==> config.mk <==
export PLATFORM = ihp-sg13g2
export DESIGN_NAME = fcims_order_ctrl_flat
export DESIGN_NICKNAME = d
export VERILOG_FILES = /design/src/rtl/fcims_pkg.sv /design/src/rtl/fcims_order_ctrl_if.sv /design/src/rtl/fcims_item_table.sv /design/src/rtl/fcims_order_ctrl.sv /design/src/flat_wrapper.sv
export SDC_FILE = /design/constraint.sdc
export NUM_CORES = 1
export LEC_CHECK = 0
export BUFFER_PORTS_ARGS = -buffer_cell sg13g2_buf_1
export CORE_MARGIN = 30
export CORE_UTILIZATION = 51
export CTS_CLUSTER_SIZE = 8
export DETAILED_ROUTE_END_ITERATION = 8
export GPL_TIMING_DRIVEN = 0
export MAX_ROUTING_LAYER = Metal4
export PLACE_DENSITY = 0.83
export SETUP_SLACK_MARGIN = 0.2
export SYNTH_ARGS = -nofsm -noshare
export SYNTH_HDL_FRONTEND = slang
export SYNTH_SLANG_ARGS = --single-unit
==> constraint.sdc <==
create_clock -name clk -period 1.5 [get_ports clk]
set_clock_uncertainty 0.1 [all_clocks]
set_input_delay 0.15 -clock clk [delete_from_list [all_inputs] [get_ports clk]]
set_output_delay 0.15 -clock clk [all_outputs]
set_load 0.03 [all_outputs]
==> src/rtl/fcims_pkg.sv <==
`default_nettype none
// +----------------------------------------------------------------------------+
// | fcims_pkg : widths, item/state types shared by the FCIMS order controller  |
// | Revision  : 1.0                                                            |
// +----------------------------------------------------------------------------+
package fcims_pkg;
    localparam int N_ITEMS = 4;
    localparam int IDX_W   = $clog2(N_ITEMS);
    localparam int CNT_W   = 4;
    localparam int PRICE_W = 4;
    localparam int TOT_W   = CNT_W + PRICE_W;
    localparam int LOW_TH  = 2;

    typedef logic [IDX_W-1:0]   item_t;
    typedef logic [CNT_W-1:0]   cnt_t;
    typedef logic [PRICE_W-1:0] price_t;
    typedef logic [TOT_W-1:0]   tot_t;

    typedef enum logic [1:0] {
        IDLE   = 2'd0,
        DRIVE  = 2'd1,
        SAMPLE = 2'd2,
        RESP   = 2'd3
    } state_t;
endpackage
`default_nettype wire

==> src/rtl/fcims_order_ctrl_if.sv <==
`default_nettype none
// +----------------------------------------------------------------------------+
// | fcims_order_ctrl_if : config, order request and response handshake bundle  |
// | Revision            : 1.0                                                  |
// +----------------------------------------------------------------------------+
interface fcims_order_ctrl_if;
    import fcims_pkg::*;

    logic   cfg_we;
    item_t  cfg_item;
    price_t cfg_price;
    cnt_t   cfg_count;

    logic   req_valid;
    logic   req_ready;
    item_t  req_item;
    cnt_t   req_qty;
    logic   req_sell;

    logic   rsp_valid;
    logic   rsp_ready;
    logic   rsp_ok;
    tot_t   rsp_fprice;
    cnt_t   rsp_new_ct;

    modport master (
        output cfg_we, cfg_item, cfg_price, cfg_count,
        output req_valid, req_item, req_qty, req_sell, rsp_ready,
        input  req_ready, rsp_valid, rsp_ok, rsp_fprice, rsp_new_ct
    );

    modport slave (
        input  cfg_we, cfg_item, cfg_price, cfg_count,
        input  req_valid, req_item, req_qty, req_sell, rsp_ready,
        output req_ready, rsp_valid, rsp_ok, rsp_fprice, rsp_new_ct
    );
endinterface
`default_nettype wire

==> src/rtl/fcims_item_table.sv <==
`default_nettype none
// +----------------------------------------------------------------------------+
// | fcims_item_table : per-item stock/price registers, 1 write, 1 async read   |
// | Revision         : 1.0                                                     |
// +----------------------------------------------------------------------------+
module fcims_item_table
    import fcims_pkg::*;
(
    input  logic   clk,
    input  logic   reset_n,
    input  logic   wr_stock_en,
    input  logic   wr_price_en,
    input  item_t  wr_item,
    input  cnt_t   wr_stock,
    input  price_t wr_price,
    input  item_t  rd_item,
    output cnt_t   rd_stock,
    output price_t rd_price
);
    cnt_t   stock [N_ITEMS];
    price_t price [N_ITEMS];

    for (genvar i = 0; i < N_ITEMS; i++) begin : g_entry
        cnt_t   stock_q;
        price_t price_q;

        always_ff @(posedge clk) begin
            if (!reset_n) begin
                stock_q <= '0;
                price_q <= '0;
            end else if (wr_item == item_t'(i)) begin
                if (wr_stock_en) stock_q <= wr_stock;
                if (wr_price_en) price_q <= wr_price;
            end
        end

        assign stock[i] = stock_q;
        assign price[i] = price_q;
    end

    assign rd_stock = stock[rd_item];
    assign rd_price = price[rd_item];
endmodule
`default_nettype wire

==> src/rtl/fcims_order_ctrl.sv <==
`default_nettype none
// +----------------------------------------------------------------------------+
// | fcims_order_ctrl : order FSM driving the external FCIMS core, till total   |
// | Option macro     : FCIMS_LOWSTOCK_ALERT_EN (adds registered low_stock)     |
// | Revision         : 1.0                                                     |
// +----------------------------------------------------------------------------+
module fcims_order_ctrl
    import fcims_pkg::*;
(
    input  logic               clk,
    input  logic               reset_n,
    fcims_order_ctrl_if.slave  bus,
    output tot_t               total,
    output logic               core_reset,
    output logic               core_ctrl,
    output price_t             core_uprice,
    output cnt_t               core_ncel,
    output cnt_t               core_ct,
    output tot_t               core_tprice_init,
    input  tot_t               core_fprice,
    input  cnt_t               core_new_ct,
    input  tot_t               core_tprice_fin
`ifdef FCIMS_LOWSTOCK_ALERT_EN
    ,
    output logic               low_stock
`endif
);
    state_t state;
    state_t state_nxt;
    item_t  item_lat;
    cnt_t   qty_lat;
    logic   sell_lat;
    cnt_t   rd_stock;
    price_t rd_price;
    logic   accept;
    logic   cfg_wr;
    logic   reject;
    logic   commit;

    assign accept = bus.req_valid && bus.req_ready;
    assign cfg_wr = (state == IDLE) && bus.cfg_we;
    assign reject = sell_lat && (qty_lat > rd_stock);
    assign commit = (state == SAMPLE) && !reject;

    always_ff @(posedge clk) begin
        if (!reset_n) state <= IDLE;
        else          state <= state_nxt;
    end

    always_comb begin
        state_nxt = state;
        case (state)
            IDLE:    if (!bus.cfg_we && bus.req_valid) state_nxt = DRIVE;
            DRIVE:   state_nxt = SAMPLE;
            SAMPLE:  state_nxt = RESP;
            RESP:    if (bus.rsp_ready) state_nxt = IDLE;
            default: state_nxt = IDLE;
        endcase
    end

    always_comb begin
        bus.req_ready = (state == IDLE) && !bus.cfg_we;
        bus.rsp_valid = (state == RESP);
        core_reset    = (state == IDLE) || (state == RESP);
    end

    // Config and commit share the single table write port; they never coincide.
    fcims_item_table u_table (
        .clk         (clk),
        .reset_n     (reset_n),
        .wr_stock_en (cfg_wr || commit),
        .wr_price_en (cfg_wr),
        .wr_item     (cfg_wr ? bus.cfg_item : item_lat),
        .wr_stock    (cfg_wr ? bus.cfg_count : core_new_ct),
        .wr_price    (bus.cfg_price),
        .rd_item     (item_lat),
        .rd_stock    (rd_stock),
        .rd_price    (rd_price)
    );

    assign core_ctrl        = sell_lat;
    assign core_uprice      = rd_price;
    assign core_ncel        = qty_lat;
    assign core_ct          = rd_stock;
    assign core_tprice_init = total;

    always_ff @(posedge clk) begin
        if (!reset_n) begin
            item_lat       <= '0;
            qty_lat        <= '0;
            sell_lat       <= 1'b0;
            total          <= '0;
            bus.rsp_ok     <= 1'b0;
            bus.rsp_fprice <= '0;
            bus.rsp_new_ct <= '0;
        end else begin
            if (accept) begin
                item_lat <= bus.req_item;
                qty_lat  <= bus.req_qty;
                sell_lat <= bus.req_sell;
            end
            if (state == SAMPLE) begin
                bus.rsp_ok     <= !reject;
                bus.rsp_fprice <= reject ? '0 : core_fprice;
                bus.rsp_new_ct <= reject ? rd_stock : core_new_ct;
                if (!reject) total <= core_tprice_fin;
            end
        end
    end

`ifdef FCIMS_LOWSTOCK_ALERT_EN
    item_t low_item;

    always_ff @(posedge clk) begin
        if (!reset_n) begin
            low_stock <= 1'b0;
            low_item  <= '0;
        end else if (commit) begin
            low_stock <= (core_new_ct < cnt_t'(LOW_TH));
            low_item  <= item_lat;
        end else if (cfg_wr && (bus.cfg_item == low_item) && (bus.cfg_count >= cnt_t'(LOW_TH))) begin
            low_stock <= 1'b0;
        end
    end
`endif
endmodule
`default_nettype wire

==> src/flat_wrapper.sv <==
// flat-port wrapper written by rule: the top's interface ports become plain ports
module fcims_order_ctrl_flat import fcims_pkg::*;
  (clk, reset_n, total, core_reset, core_ctrl, core_uprice, core_ncel, core_ct, core_tprice_init, core_fprice, core_new_ct, core_tprice_fin, bus_cfg_we, bus_cfg_item, bus_cfg_price, bus_cfg_count, bus_req_valid, bus_req_item, bus_req_qty, bus_req_sell, bus_rsp_ready, bus_req_ready, bus_rsp_valid, bus_rsp_ok, bus_rsp_fprice, bus_rsp_new_ct);
  fcims_order_ctrl_if bus_i ();
  input  logic clk;
  input  logic reset_n;
  output tot_t total;
  output logic core_reset;
  output logic core_ctrl;
  output price_t core_uprice;
  output cnt_t core_ncel;
  output cnt_t core_ct;
  output tot_t core_tprice_init;
  input  tot_t core_fprice;
  input  cnt_t core_new_ct;
  input  tot_t core_tprice_fin;
  input wire logic [$bits(bus_i.cfg_we)-1:0] bus_cfg_we;
  input wire logic [$bits(bus_i.cfg_item)-1:0] bus_cfg_item;
  input wire logic [$bits(bus_i.cfg_price)-1:0] bus_cfg_price;
  input wire logic [$bits(bus_i.cfg_count)-1:0] bus_cfg_count;
  input wire logic [$bits(bus_i.req_valid)-1:0] bus_req_valid;
  input wire logic [$bits(bus_i.req_item)-1:0] bus_req_item;
  input wire logic [$bits(bus_i.req_qty)-1:0] bus_req_qty;
  input wire logic [$bits(bus_i.req_sell)-1:0] bus_req_sell;
  input wire logic [$bits(bus_i.rsp_ready)-1:0] bus_rsp_ready;
  output wire logic [$bits(bus_i.req_ready)-1:0] bus_req_ready;
  output wire logic [$bits(bus_i.rsp_valid)-1:0] bus_rsp_valid;
  output wire logic [$bits(bus_i.rsp_ok)-1:0] bus_rsp_ok;
  output wire logic [$bits(bus_i.rsp_fprice)-1:0] bus_rsp_fprice;
  output wire logic [$bits(bus_i.rsp_new_ct)-1:0] bus_rsp_new_ct;
  assign bus_i.cfg_we = bus_cfg_we;
  assign bus_i.cfg_item = bus_cfg_item;
  assign bus_i.cfg_price = bus_cfg_price;
  assign bus_i.cfg_count = bus_cfg_count;
  assign bus_i.req_valid = bus_req_valid;
  assign bus_i.req_item = bus_req_item;
  assign bus_i.req_qty = bus_req_qty;
  assign bus_i.req_sell = bus_req_sell;
  assign bus_i.rsp_ready = bus_rsp_ready;
  assign bus_req_ready = bus_i.req_ready;
  assign bus_rsp_valid = bus_i.rsp_valid;
  assign bus_rsp_ok = bus_i.rsp_ok;
  assign bus_rsp_fprice = bus_i.rsp_fprice;
  assign bus_rsp_new_ct = bus_i.rsp_new_ct;
  fcims_order_ctrl u_core (.clk(clk), .reset_n(reset_n), .bus(bus_i), .total(total), .core_reset(core_reset), .core_ctrl(core_ctrl), .core_uprice(core_uprice), .core_ncel(core_ncel), .core_ct(core_ct), .core_tprice_init(core_tprice_init), .core_fprice(core_fprice), .core_new_ct(core_new_ct), .core_tprice_fin(core_tprice_fin));
endmodule
* After elaboration in Yosys (flattened, before gate mapping) *
Cells that the tools add are included.

operators by class
  bitwise gates (word level) = 2
  $lt $le $gt $ge = 2
  equality and inequality tests = 8
  reductions and logical operators = 22
  mux-type cells = 13

operator list
  cell                                                   count
  two-way mux 4 bit                                      6
  AND reduction 2 bit                                    10
  binary-select mux 4 bit (select 2 bit)                 2
  == test 2 bit, second input constant                   4
  two-way mux 8 bit                                      1
  one-hot mux 2 bit (4 select lines)                     1
  logical AND 1 bit                                      6
  two-way mux 2 bit                                      3
  == test 2 x 1 -> 1 bit, second input constant          2
  > comparator 4 bit                                     1
  logical NOT 2 bit                                      2
  >= comparator 3 bit, second input constant             1
  inverter 2 -> 3 bit                                    1
  logical NOT 1 bit                                      2
  logical OR 1 bit                                       2
  inequality test 2 x 1 -> 1 bit, second input constant  1
  inequality test 2 bit, second input constant           1
  inverter 1 bit                                         1

storage, ports and cells
  register bits after elaboration = 62
  input port bits = 42

* Depth between registers and ports, before layout *
Gate-level depths: netlist of the first run.

  depth in word-level cells = 10
  depth in mapped cells = 10
  gate-level depth less buffers = 6

* Hierarchy *
Synthesis of the first run repeated with hierarchy kept, for this count alone.

unflattened totals
  cells, all modules = 319
  area, all modules = 5,864.1 um^2

modules (own cells, without submodules)
  module            cells each  area each (um^2)  instances
  fcims_order_ctrl  177         2,964.7           1
  fcims_item_table  142         2,899.4           1

* Worst setup path after synthesis of the first run *
No wires, ideal clock.

  path kind = flip-flop to flip-flop
  from = register u_core.item_lat[1]
  to = register u_core.total[7] (netlist: u_core.core_tprice_init[7])
  buffers on the path = 4
  path slack = -0.072 ns
  cell stages (with the launch flop) = 10
  arrival time = 1.355 ns
  cells stage by stage = dfrbpq_1 -> buf_16 -> buf_16 -> mux4_1 -> nand3_1 -> a21o_2 -> nand3b_1 -> buf_8 -> buf_16 -> mux2_1

on the way
  longest elaborated chain between the ends = 8

ends and longest elaborated chain
  element                                                RTL line                 RTL
  from (decl)                                            fcims_order_ctrl.sv:30   item_t item_lat;
  from (signal assigned)                                 fcims_order_ctrl.sv:98   item_lat <= bus.req_item;
  inverter 2 -> 3 bit (implied by the code)              fcims_item_table.sv:41   assign rd_stock = stock[rd_item];
  binary-select mux 4 bit (select 2 bit)                 fcims_item_table.sv:41
  two-way mux 4 bit (implied by the code) (2 in series)  fcims_item_table.sv:41
  net core_ct[3]                                         flat_wrapper.sv:12       output cnt_t core_ct;
  > comparator 4 bit                                     fcims_order_ctrl.sv:42   assign reject = sell_lat && (qty_lat > rd_stock);
  logical AND 1 bit                                      fcims_order_ctrl.sv:42
  inverter 1 bit (no source line)                        -
  AND reduction 2 bit (no source line)                   -
  to (signal assigned)                                   fcims_order_ctrl.sv:106  if (!reject) total <= core_tprice_fin;
  to (decl)                                              fcims_order_ctrl.sv:13   output tot_t total,

The timed path passes the listed nets, and every way through them passes these cells. The select of a mux whose other input is x is not followed.
A chain may end at the register's enable or synchronous reset.

* Worst setup path in the final report of the first run *
  from = register u_core.item_lat[1]
  to = register u_core.u_table.g_entry[2].stock_q[2]

on the way
  longest elaborated chain between the ends = 10

ends and longest elaborated chain
  element                                                RTL line                RTL
  inverter 2 -> 3 bit (implied by the code)              fcims_item_table.sv:41
  binary-select mux 4 bit (select 2 bit)                 fcims_item_table.sv:41
  two-way mux 4 bit (implied by the code) (2 in series)  fcims_item_table.sv:41
  > comparator 4 bit                                     fcims_order_ctrl.sv:42
  logical AND 1 bit                                      fcims_order_ctrl.sv:42
  logical NOT 1 bit                                      fcims_order_ctrl.sv:43  assign commit = (state == SAMPLE) && !reject;
  logical AND 1 bit                                      fcims_order_ctrl.sv:43
  logical OR 1 bit                                       fcims_order_ctrl.sv:71  .wr_stock_en (cfg_wr || commit),
  AND reduction 2 bit (no source line) (*)               -
  to (signal assigned)                                   fcims_item_table.sv:32  if (wr_stock_en) stock_q <= wr_stock;
  to (decl)                                              fcims_item_table.sv:24  cnt_t stock_q;

Mark *: on every way between the ends. The rest lies on a longest branch, timed or not. The select of a mux whose other input is x is not followed.

==> results.md, run 1 <==
* Netlist cell types at 35
* Fin crit share at 114%
* Worst R2R End: u_core.u_table.g_entry[2].stock_q[2]
* Post-synthesis sequential area ratio at 41.6%
* Post-Syn Instances at 476
* DIE HEIGHT at 180 µm
* Worst-Skew Late Latency at 0.34 ns
* Largest net degree at the start of global routing at 17
* Post-DP HPWL at 15000 µm
* Wl on Metal2 at ~12000 µm
* Worst min-delay path startpoint: core_new_ct[2]
* Initial antenna violation count at 0
* Reg-to-reg critical path startpoint: u_core.item_lat[1]
* Site Rows at 31
* Final Util at between 70 and 80%
* Routed Antenna Nets at 0
* Syn_area_per_cell at 15.3 µm²
* Metal3 Wirelength at a little under 9000 µm
* Synth top area cells: dfrbpq_1, o21ai_1, mux2_1
* Share of cells above drive strength 1 at roughly 14%
* Critical Path RT at between 1.5 and 2 ns
* Leakage at 307 nW
* #FFs+latches synth at between 60 and 70
* Setup WS post-layout at -0.209 ns
* Core ar. at between 10000 and 15000 µm²
* Crit path DAT at 1.82 ns
* Crit path capture type: register
* Gp weighted congestion at 0.742
* Peak VDD IR at 7.03 mV
* Min Tclk post-route at 1.71 ns
* Num Clock Sinks at 62
* H-tree levels at 4
* Crit path cell chain: buf_16, buf_8, mux2_1, nor3_1, or4_1, and3_1, buf_8, buf_16, buf_16, buf_16, or4_1, nand3_1
* Die Area at 32300 µm²
* Mapped Area at around 7300 µm²
* Remaining global-route overflow at 0
* Drt first pass iters at 5
* Commonest non-fill, non-tap cell in the layout: buf_1
* Slew Limit Fails at 0
* CP Launch Type: register
* Synth top area share at a little over two fifths
* Starting Density at 52.3%
* Fillcell total at 488
* PwrDens at 430 nW/µm²
* Fmax at just under 600 MHz
* Total GRT Usage at 12.6%
* Worst Hold Class: in -> reg
* Critical Path Max Stage Delay at 0.22 ns
* Post-Route WL at 23000 µm
* # IOs at 87
* RSZ-0062 raised after global routing: yes
* Synth warnings at 1
* Wire length on Metal4 at 2370 µm
* Max Cap Violations at 0
* Vias at 4821
* R2R Setup Slk at -0.21 ns
* Residual DRC at 0
* Clock-pin transition on the worst setup and hold timing paths at 0.03 ns
* Most Frequent Cell on Critical Path: buf_16
* Most frequent cells in the layout: buf_1, tiehi, dfrbpq_1, o21ai_1
* Failing checks: max-fanout violations, negative setup slack
* Hold path depth at 4
* Hold Crit Endpoint: u_core.bus.rsp_new_ct[2]
* Num CTS Buffers at 17
* First-pass GRT wire length at 32700 µm
* # Taps at 0
* Max-fanout violation count at 1
* Nets at 781
* Setup Crit Path Kind: reg -> reg
* Status: finished, violations left
* 1st-iter DRT viols at 536
* Die X at about 180 µm
* Register-to-Register Path Depth at 12
* Final Hold Fails at 0
* # port buffers at 84
* CP max stage cell: or4_1
* CTS Root Cell: buf_4
* Crit-path max FO at 8
* Tightest Pin Transition at about 0.32 ns
* Total chip power at 0.00474 W
* CTS tree: done
* Synth area leader: dfrbpq_1
* Routed wire per std cell at ~31 µm
* Max clock buf depth at 2
* Final hold slack at 0.0299 ns
* Vias in the first global route at 4421
* P&R area growth vs syn at 51.1%
* Slew headroom at 87.2%
* Final setup fails at 42
* Diodes inserted at 0
* Vias per std cell at 6.41
==> critical path, delay by kind of cell (launching register included) <==
kind | cells | cell delay (ns)
multiplexers | 1 | 0.18
AND/OR/NAND/NOR | 5 | 0.64
flip-flops | 1 | 0.20
buffers and inverters | 6 | 0.46
==> worst max-delay path by stage <==
| stage | start | slack [ns] | endpoint |
|---|---|---|---|
| 4_1_cts | u_core.item_lat[1] | -0.19 | u_core.u_table.g_entry[2].stock_q[0] |
| 3_3_place_gp | u_core.item_lat[0] | -0.1 | u_core.core_tprice_init[7] |
| 5_1_grt | u_core.item_lat[1] | -0.30 | u_core.core_tprice_init[7] |
| 2_1_floorplan | u_core.item_lat[1] | -0.06 | u_core.core_tprice_init[7] |
| 3_5_place_dp | u_core.item_lat[0] | -0.85 | u_core.bus.rsp_new_ct[2] |
| 6_report | u_core.item_lat[1] | -0.21 | u_core.u_table.g_entry[2].stock_q[2] |
==> per-stage QoR <==
step	setup slack, ns	instances	TNS (ns)	area [µm²]
5_1_grt	-0.295	752	-9.07	11000
6_report	-0.209	752	-6.48	11000
4_1_cts	-0.185	742	-5.20	10700
3_5_place_dp	-0.845	655	-22.29	8730
2_1_floorplan	-0.0578	537	-0.145	7870
3_3_place_gp	-0.0997	621	-0.595	8480
==> logic make-up after synthesis <==
group,share of synthesized area [%]
and+or+nand+nor,26.4
AOI/OAI and AO/OA,12.5
buffers and inverters,10.3
DFF,41.6
muxes,8.85
xor gates and xnor gates,0.199
other,0.0995
==> cell usage after synthesis, drive strengths merged <==
| cell | instances |
|---|---|
| a21o | 3 |
| a21oi | 42 |
| a221oi | 1 |
| a22oi | 3 |
| and2 | 26 |
| and3 | 3 |
| and4 | 2 |
| buf | 51 |
| dfrbpq | 62 |
| inv | 27 |
| mux2 | 23 |
| mux4 | 6 |
| nand2 | 44 |
| nand2b | 11 |
| nand3 | 36 |
| nand3b | 1 |
| nand4 | 10 |
| nor2 | 22 |
| nor2b | 3 |
| nor3 | 22 |
| nor4 | 3 |
| o21ai | 49 |
| or2 | 4 |
| or3 | 1 |
| or4 | 19 |
| tiehi | 1 |
| xnor2 | 1 |
==> metal layers <==
metal / part of all wire (%) / track usage (%)
Metal4: 10 / 0.719
Metal5: 0 / -
Metal2: 52 / 25.6
Metal3: 38 / 11.8
==> timing repair <==
| action | 4_1_cts | 5_1_grt |
|---|---|---|
| setup endpoints to repair | 51 | 58 |
| gates resized for setup | 110 | 31 |
| setup buffers | 27 | 10 |
| pin swaps | 30 | 26 |
| endpoints found under the hold margin | 33 | 0 |
| hold buffers | 28 | 0 |
==> sequential cells by signal, indices dropped and copies added, names as in the netlist <==
name,flops
u_core.core_ctrl,1
u_core.bus.rsp_ok,1
u_core.item_lat,2
u_core.bus.rsp_fprice,8
u_core.core_tprice_init,8
u_core.u_table.g_entry.stock_q,16
u_core.state,2
u_core.core_ncel,4
u_core.u_table.g_entry.price_q,16
u_core.bus.rsp_new_ct,4
==> power by group <==
| part | internal, W | total, W | switching, W |
|---|---|---|---|
| Combinational | 0.000427 | 0.000902 | 0.000475 |
| Clock | 0.000904 | 0.00144 | 0.000538 |
| Sequential | 0.00235 | 0.00239 | 0.0000417 |
==> cell type report <==
cell class                      instances  area (µm²)  area share, %
Clock inverter                          2        10.9         0.0988
Buffer                                 51         822           7.46
Multi-Input combinational cell        335        3580           32.5
Tie cell                               62         450           4.08
Sequential cell                        62        3040           27.6
Inverter                               27         149           1.35
Timing Repair Buffer                  183        2480           22.5
Clock buffer                           30         486           4.41
Power figures use the tool's default switching activity.
==> run 2, diff against run 1 <==
RECOVER_POWER = 50   (was default)
SKIP_LAST_GASP = 1   (was default)
==> run 2 against run 1 <==
Effect of this change:
- the run still ends with max-fanout violations, negative setup slack unresolved
- first-iteration DRC count shrank 4.3%
- register-to-register slack is essentially flat
- flip-flop and latch count is the same
- cell count is the same
- fmax is essentially flat
- combinational power shrank 0.8%
- hold slack lost 0.0016 ns
- cell area shrank 0.23%
- die area is the same
- critical path depth grew 1
==> results.md, run 2 (synthesis gave the netlist of run 1 again) <==
* Total GRT Usage at 12.6% (unchanged)
* Remaining global-route overflow at 0 (unchanged)
* Failing checks: max-fanout violations, negative setup slack (unchanged)
* Leakage at 307 nW (about the same)
* Worst Hold Class: in -> reg (unchanged)
* Slew Limit Fails at 0 (unchanged)
* Fin crit share at 114% (about the same)
* Commonest non-fill, non-tap cell in the layout: buf_1 (unchanged)
* Drt first pass iters at 5 (unchanged)
* Share of cells above drive strength 1 at 14.2% (was 14.4%)
* Most frequent cells in the layout: buf_1, tiehi, dfrbpq_1, o21ai_1, nand2_1 (was buf_1, tiehi, dfrbpq_1, o21ai_1)
* Reg-to-reg critical path startpoint: u_core.item_lat[1] (unchanged)
* Max clock buf depth at 2 (unchanged)
* Diodes inserted at 0 (unchanged)
* Vias at 4832 (was 4821)
* Num Clock Sinks at 62 (unchanged)
* RSZ-0062 raised after global routing: yes (unchanged)
* Crit-path max FO at 8 (unchanged)
* CTS tree: done (unchanged)
* Largest net degree at the start of global routing at 17 (unchanged)
* Starting Density at 52.3% (unchanged)
* Clock-pin transition on the worst setup and hold timing paths at 0.03 ns (about the same)
* Hold path depth at 4 (unchanged)
* Vias per std cell at 6.43 (was 6.41)
* Setup_tns at -6.46 ns (was -6.48 ns)
* Setup Crit Path Kind: reg -> reg (unchanged)
* Residual DRC at 0 (unchanged)
* Min Tclk post-route at 1.71 ns (about the same)
* H-tree levels at 4 (unchanged)
* Tightest Pin Transition at 0.314 ns (was 0.320 ns)
* P&R area growth vs syn at 50.7% (was 51.1%)
* Fmax at 585 MHz (about the same)
* PwrDens at 430 nW/µm² (about the same)
* # Taps at 0 (unchanged)
* Num CTS Buffers at 17 (unchanged)
* Setup WS post-layout at -0.211 ns (was -0.209 ns)
* Crit path DAT at 1.81 ns (was 1.82 ns)
* 1st-iter DRT viols at 513 (was 536)
* Final Util at 78.8% (was 79.0%)
* CP Launch Type: register (unchanged)
* Placed cell area at 8730 µm² (unchanged)
* Top Registers: u_core.u_table.g_entry.price_q: 16 flops, u_core.u_table.g_entry.stock_q: 16 flops (unchanged)
* Max-fanout violation count at 1 (unchanged)
* Routed wire per std cell at 30.7 µm (was 30.6 µm)
* Final hold slack at 0.0282 ns (was 0.0299 ns)
* Die X at 180 µm (unchanged)
* Core ar. at 13900 µm² (unchanged)
* First-pass GRT wire length at 32700 µm (unchanged)
* Crit path capture type: register (unchanged)
* DIE HEIGHT at 180 µm (unchanged)
* # port buffers at 84 (unchanged)
* Status: finished, violations left (unchanged)
* Fin cells at 752 (unchanged)
* Design area at 11000 µm² (about the same)
* Post-DP HPWL at 15000 µm (unchanged)
* Site Rows at 31 (unchanged)
* Initial antenna violation count at 0 (unchanged)
* Die Area at 32300 µm² (unchanged)
* Nets at 781 (unchanged)
* Gp weighted congestion at 0.742 (unchanged)
* Post-Route WL at 23100 µm (was 23000 µm)
* CP Launch Point: u_core.item_lat[1] (unchanged)
* Worst-Skew Late Latency at 0.33 ns (was 0.34 ns)
* Dpl cells at 655 (unchanged)
* Wire length on Metal4 at 2420 µm (was 2370 µm)
* # IOs at 87 (unchanged)
* Uppermost layer routed: Metal4 (unchanged)
* Peak VDD IR at 7.02 mV (was 7.03 mV)
* Final setup fails at 42 (unchanged)
* Metal3 Wirelength at 8720 µm (was 8730 µm)
* Wl on Metal2 at 11900 µm (about the same)
* CTS Root Cell: buf_4 (unchanged)
* Register-to-Register Path Depth at 13 (was 12)
* Final Hold Fails at 0 (unchanged)
* Max Cap Violations at 0 (unchanged)
* Critical Path RT at 1.60 ns (was 1.61 ns)
* Vias in the first global route at 4421 (unchanged)
* Slew headroom at 87.5% (was 87.2%)
* Worst min-delay path startpoint: core_new_ct[2] (unchanged)
* Routed Antenna Nets at 0 (unchanged)
run 2: cell type report:
class,instances,area (µm²)
multi-input combinational,335,3580
timing repair buffer,183,2470
buffer,51,806
clock inverter,2,10.9
sequential,62,3040
clock buffer,30,486
fill,491,2950
tie,62,450
inverter,27,149
run 2: path summary, 6_finish.rpt:
| kind | slack, ns | to |
|---|---|---|
| max | -0.21 | u_core.u_table.g_entry[1].stock_q[3] |
| min | 0.03 | u_core.bus.rsp_new_ct[2] |
| max reg2reg | -0.21 | u_core.u_table.g_entry[1].stock_q[3] |
| min reg2reg | 0.20 | u_core.bus.rsp_fprice[5] |
run 2: worst max-delay path: stages, from the launching register on:
cell      delay (ns)
dfrbpq_2        0.20
buf_16          0.08
buf_16          0.07
buf_16          0.07
nand2_1         0.04
nand4_1         0.20
a221oi_1        0.20
a21o_2          0.14
buf_8           0.08
buf_16          0.07
buf_16          0.07
buf_16          0.07
or4_1           0.08
nand3_1         0.09
run 2: metal layers:
layer   GRT usage, %  vias to the layer above
Metal5             -                        -
Metal4         0.719                        0
Metal3          11.8                      411
Metal2          25.6                     2226
Metal1             -                     2195
run 2: report_power, final:
group / switching [W] / internal (W)
combinational: 0.000475 / 0.000420
clock: 0.000532 / 0.000904
sequential: 0.0000412 / 0.00235
run 2: per-stage QoR:
stage	power [W]	setup WS [ns]
floorplan	0.00284	-0.0578
global placement	0.00300	-0.0997
detailed placement	0.00305	-0.845
CTS	0.00463	-0.185
global route	0.00486	-0.303
finish	0.00473	-0.211
run 2: repair_timing:
item,4_1_cts,5_1_grt
hold buffers,28,0
setup buffers,27,10
pin swaps,30,25
resized for setup,109,31
hold endpoints to repair,33,0
endpoints found under the setup margin,51,58
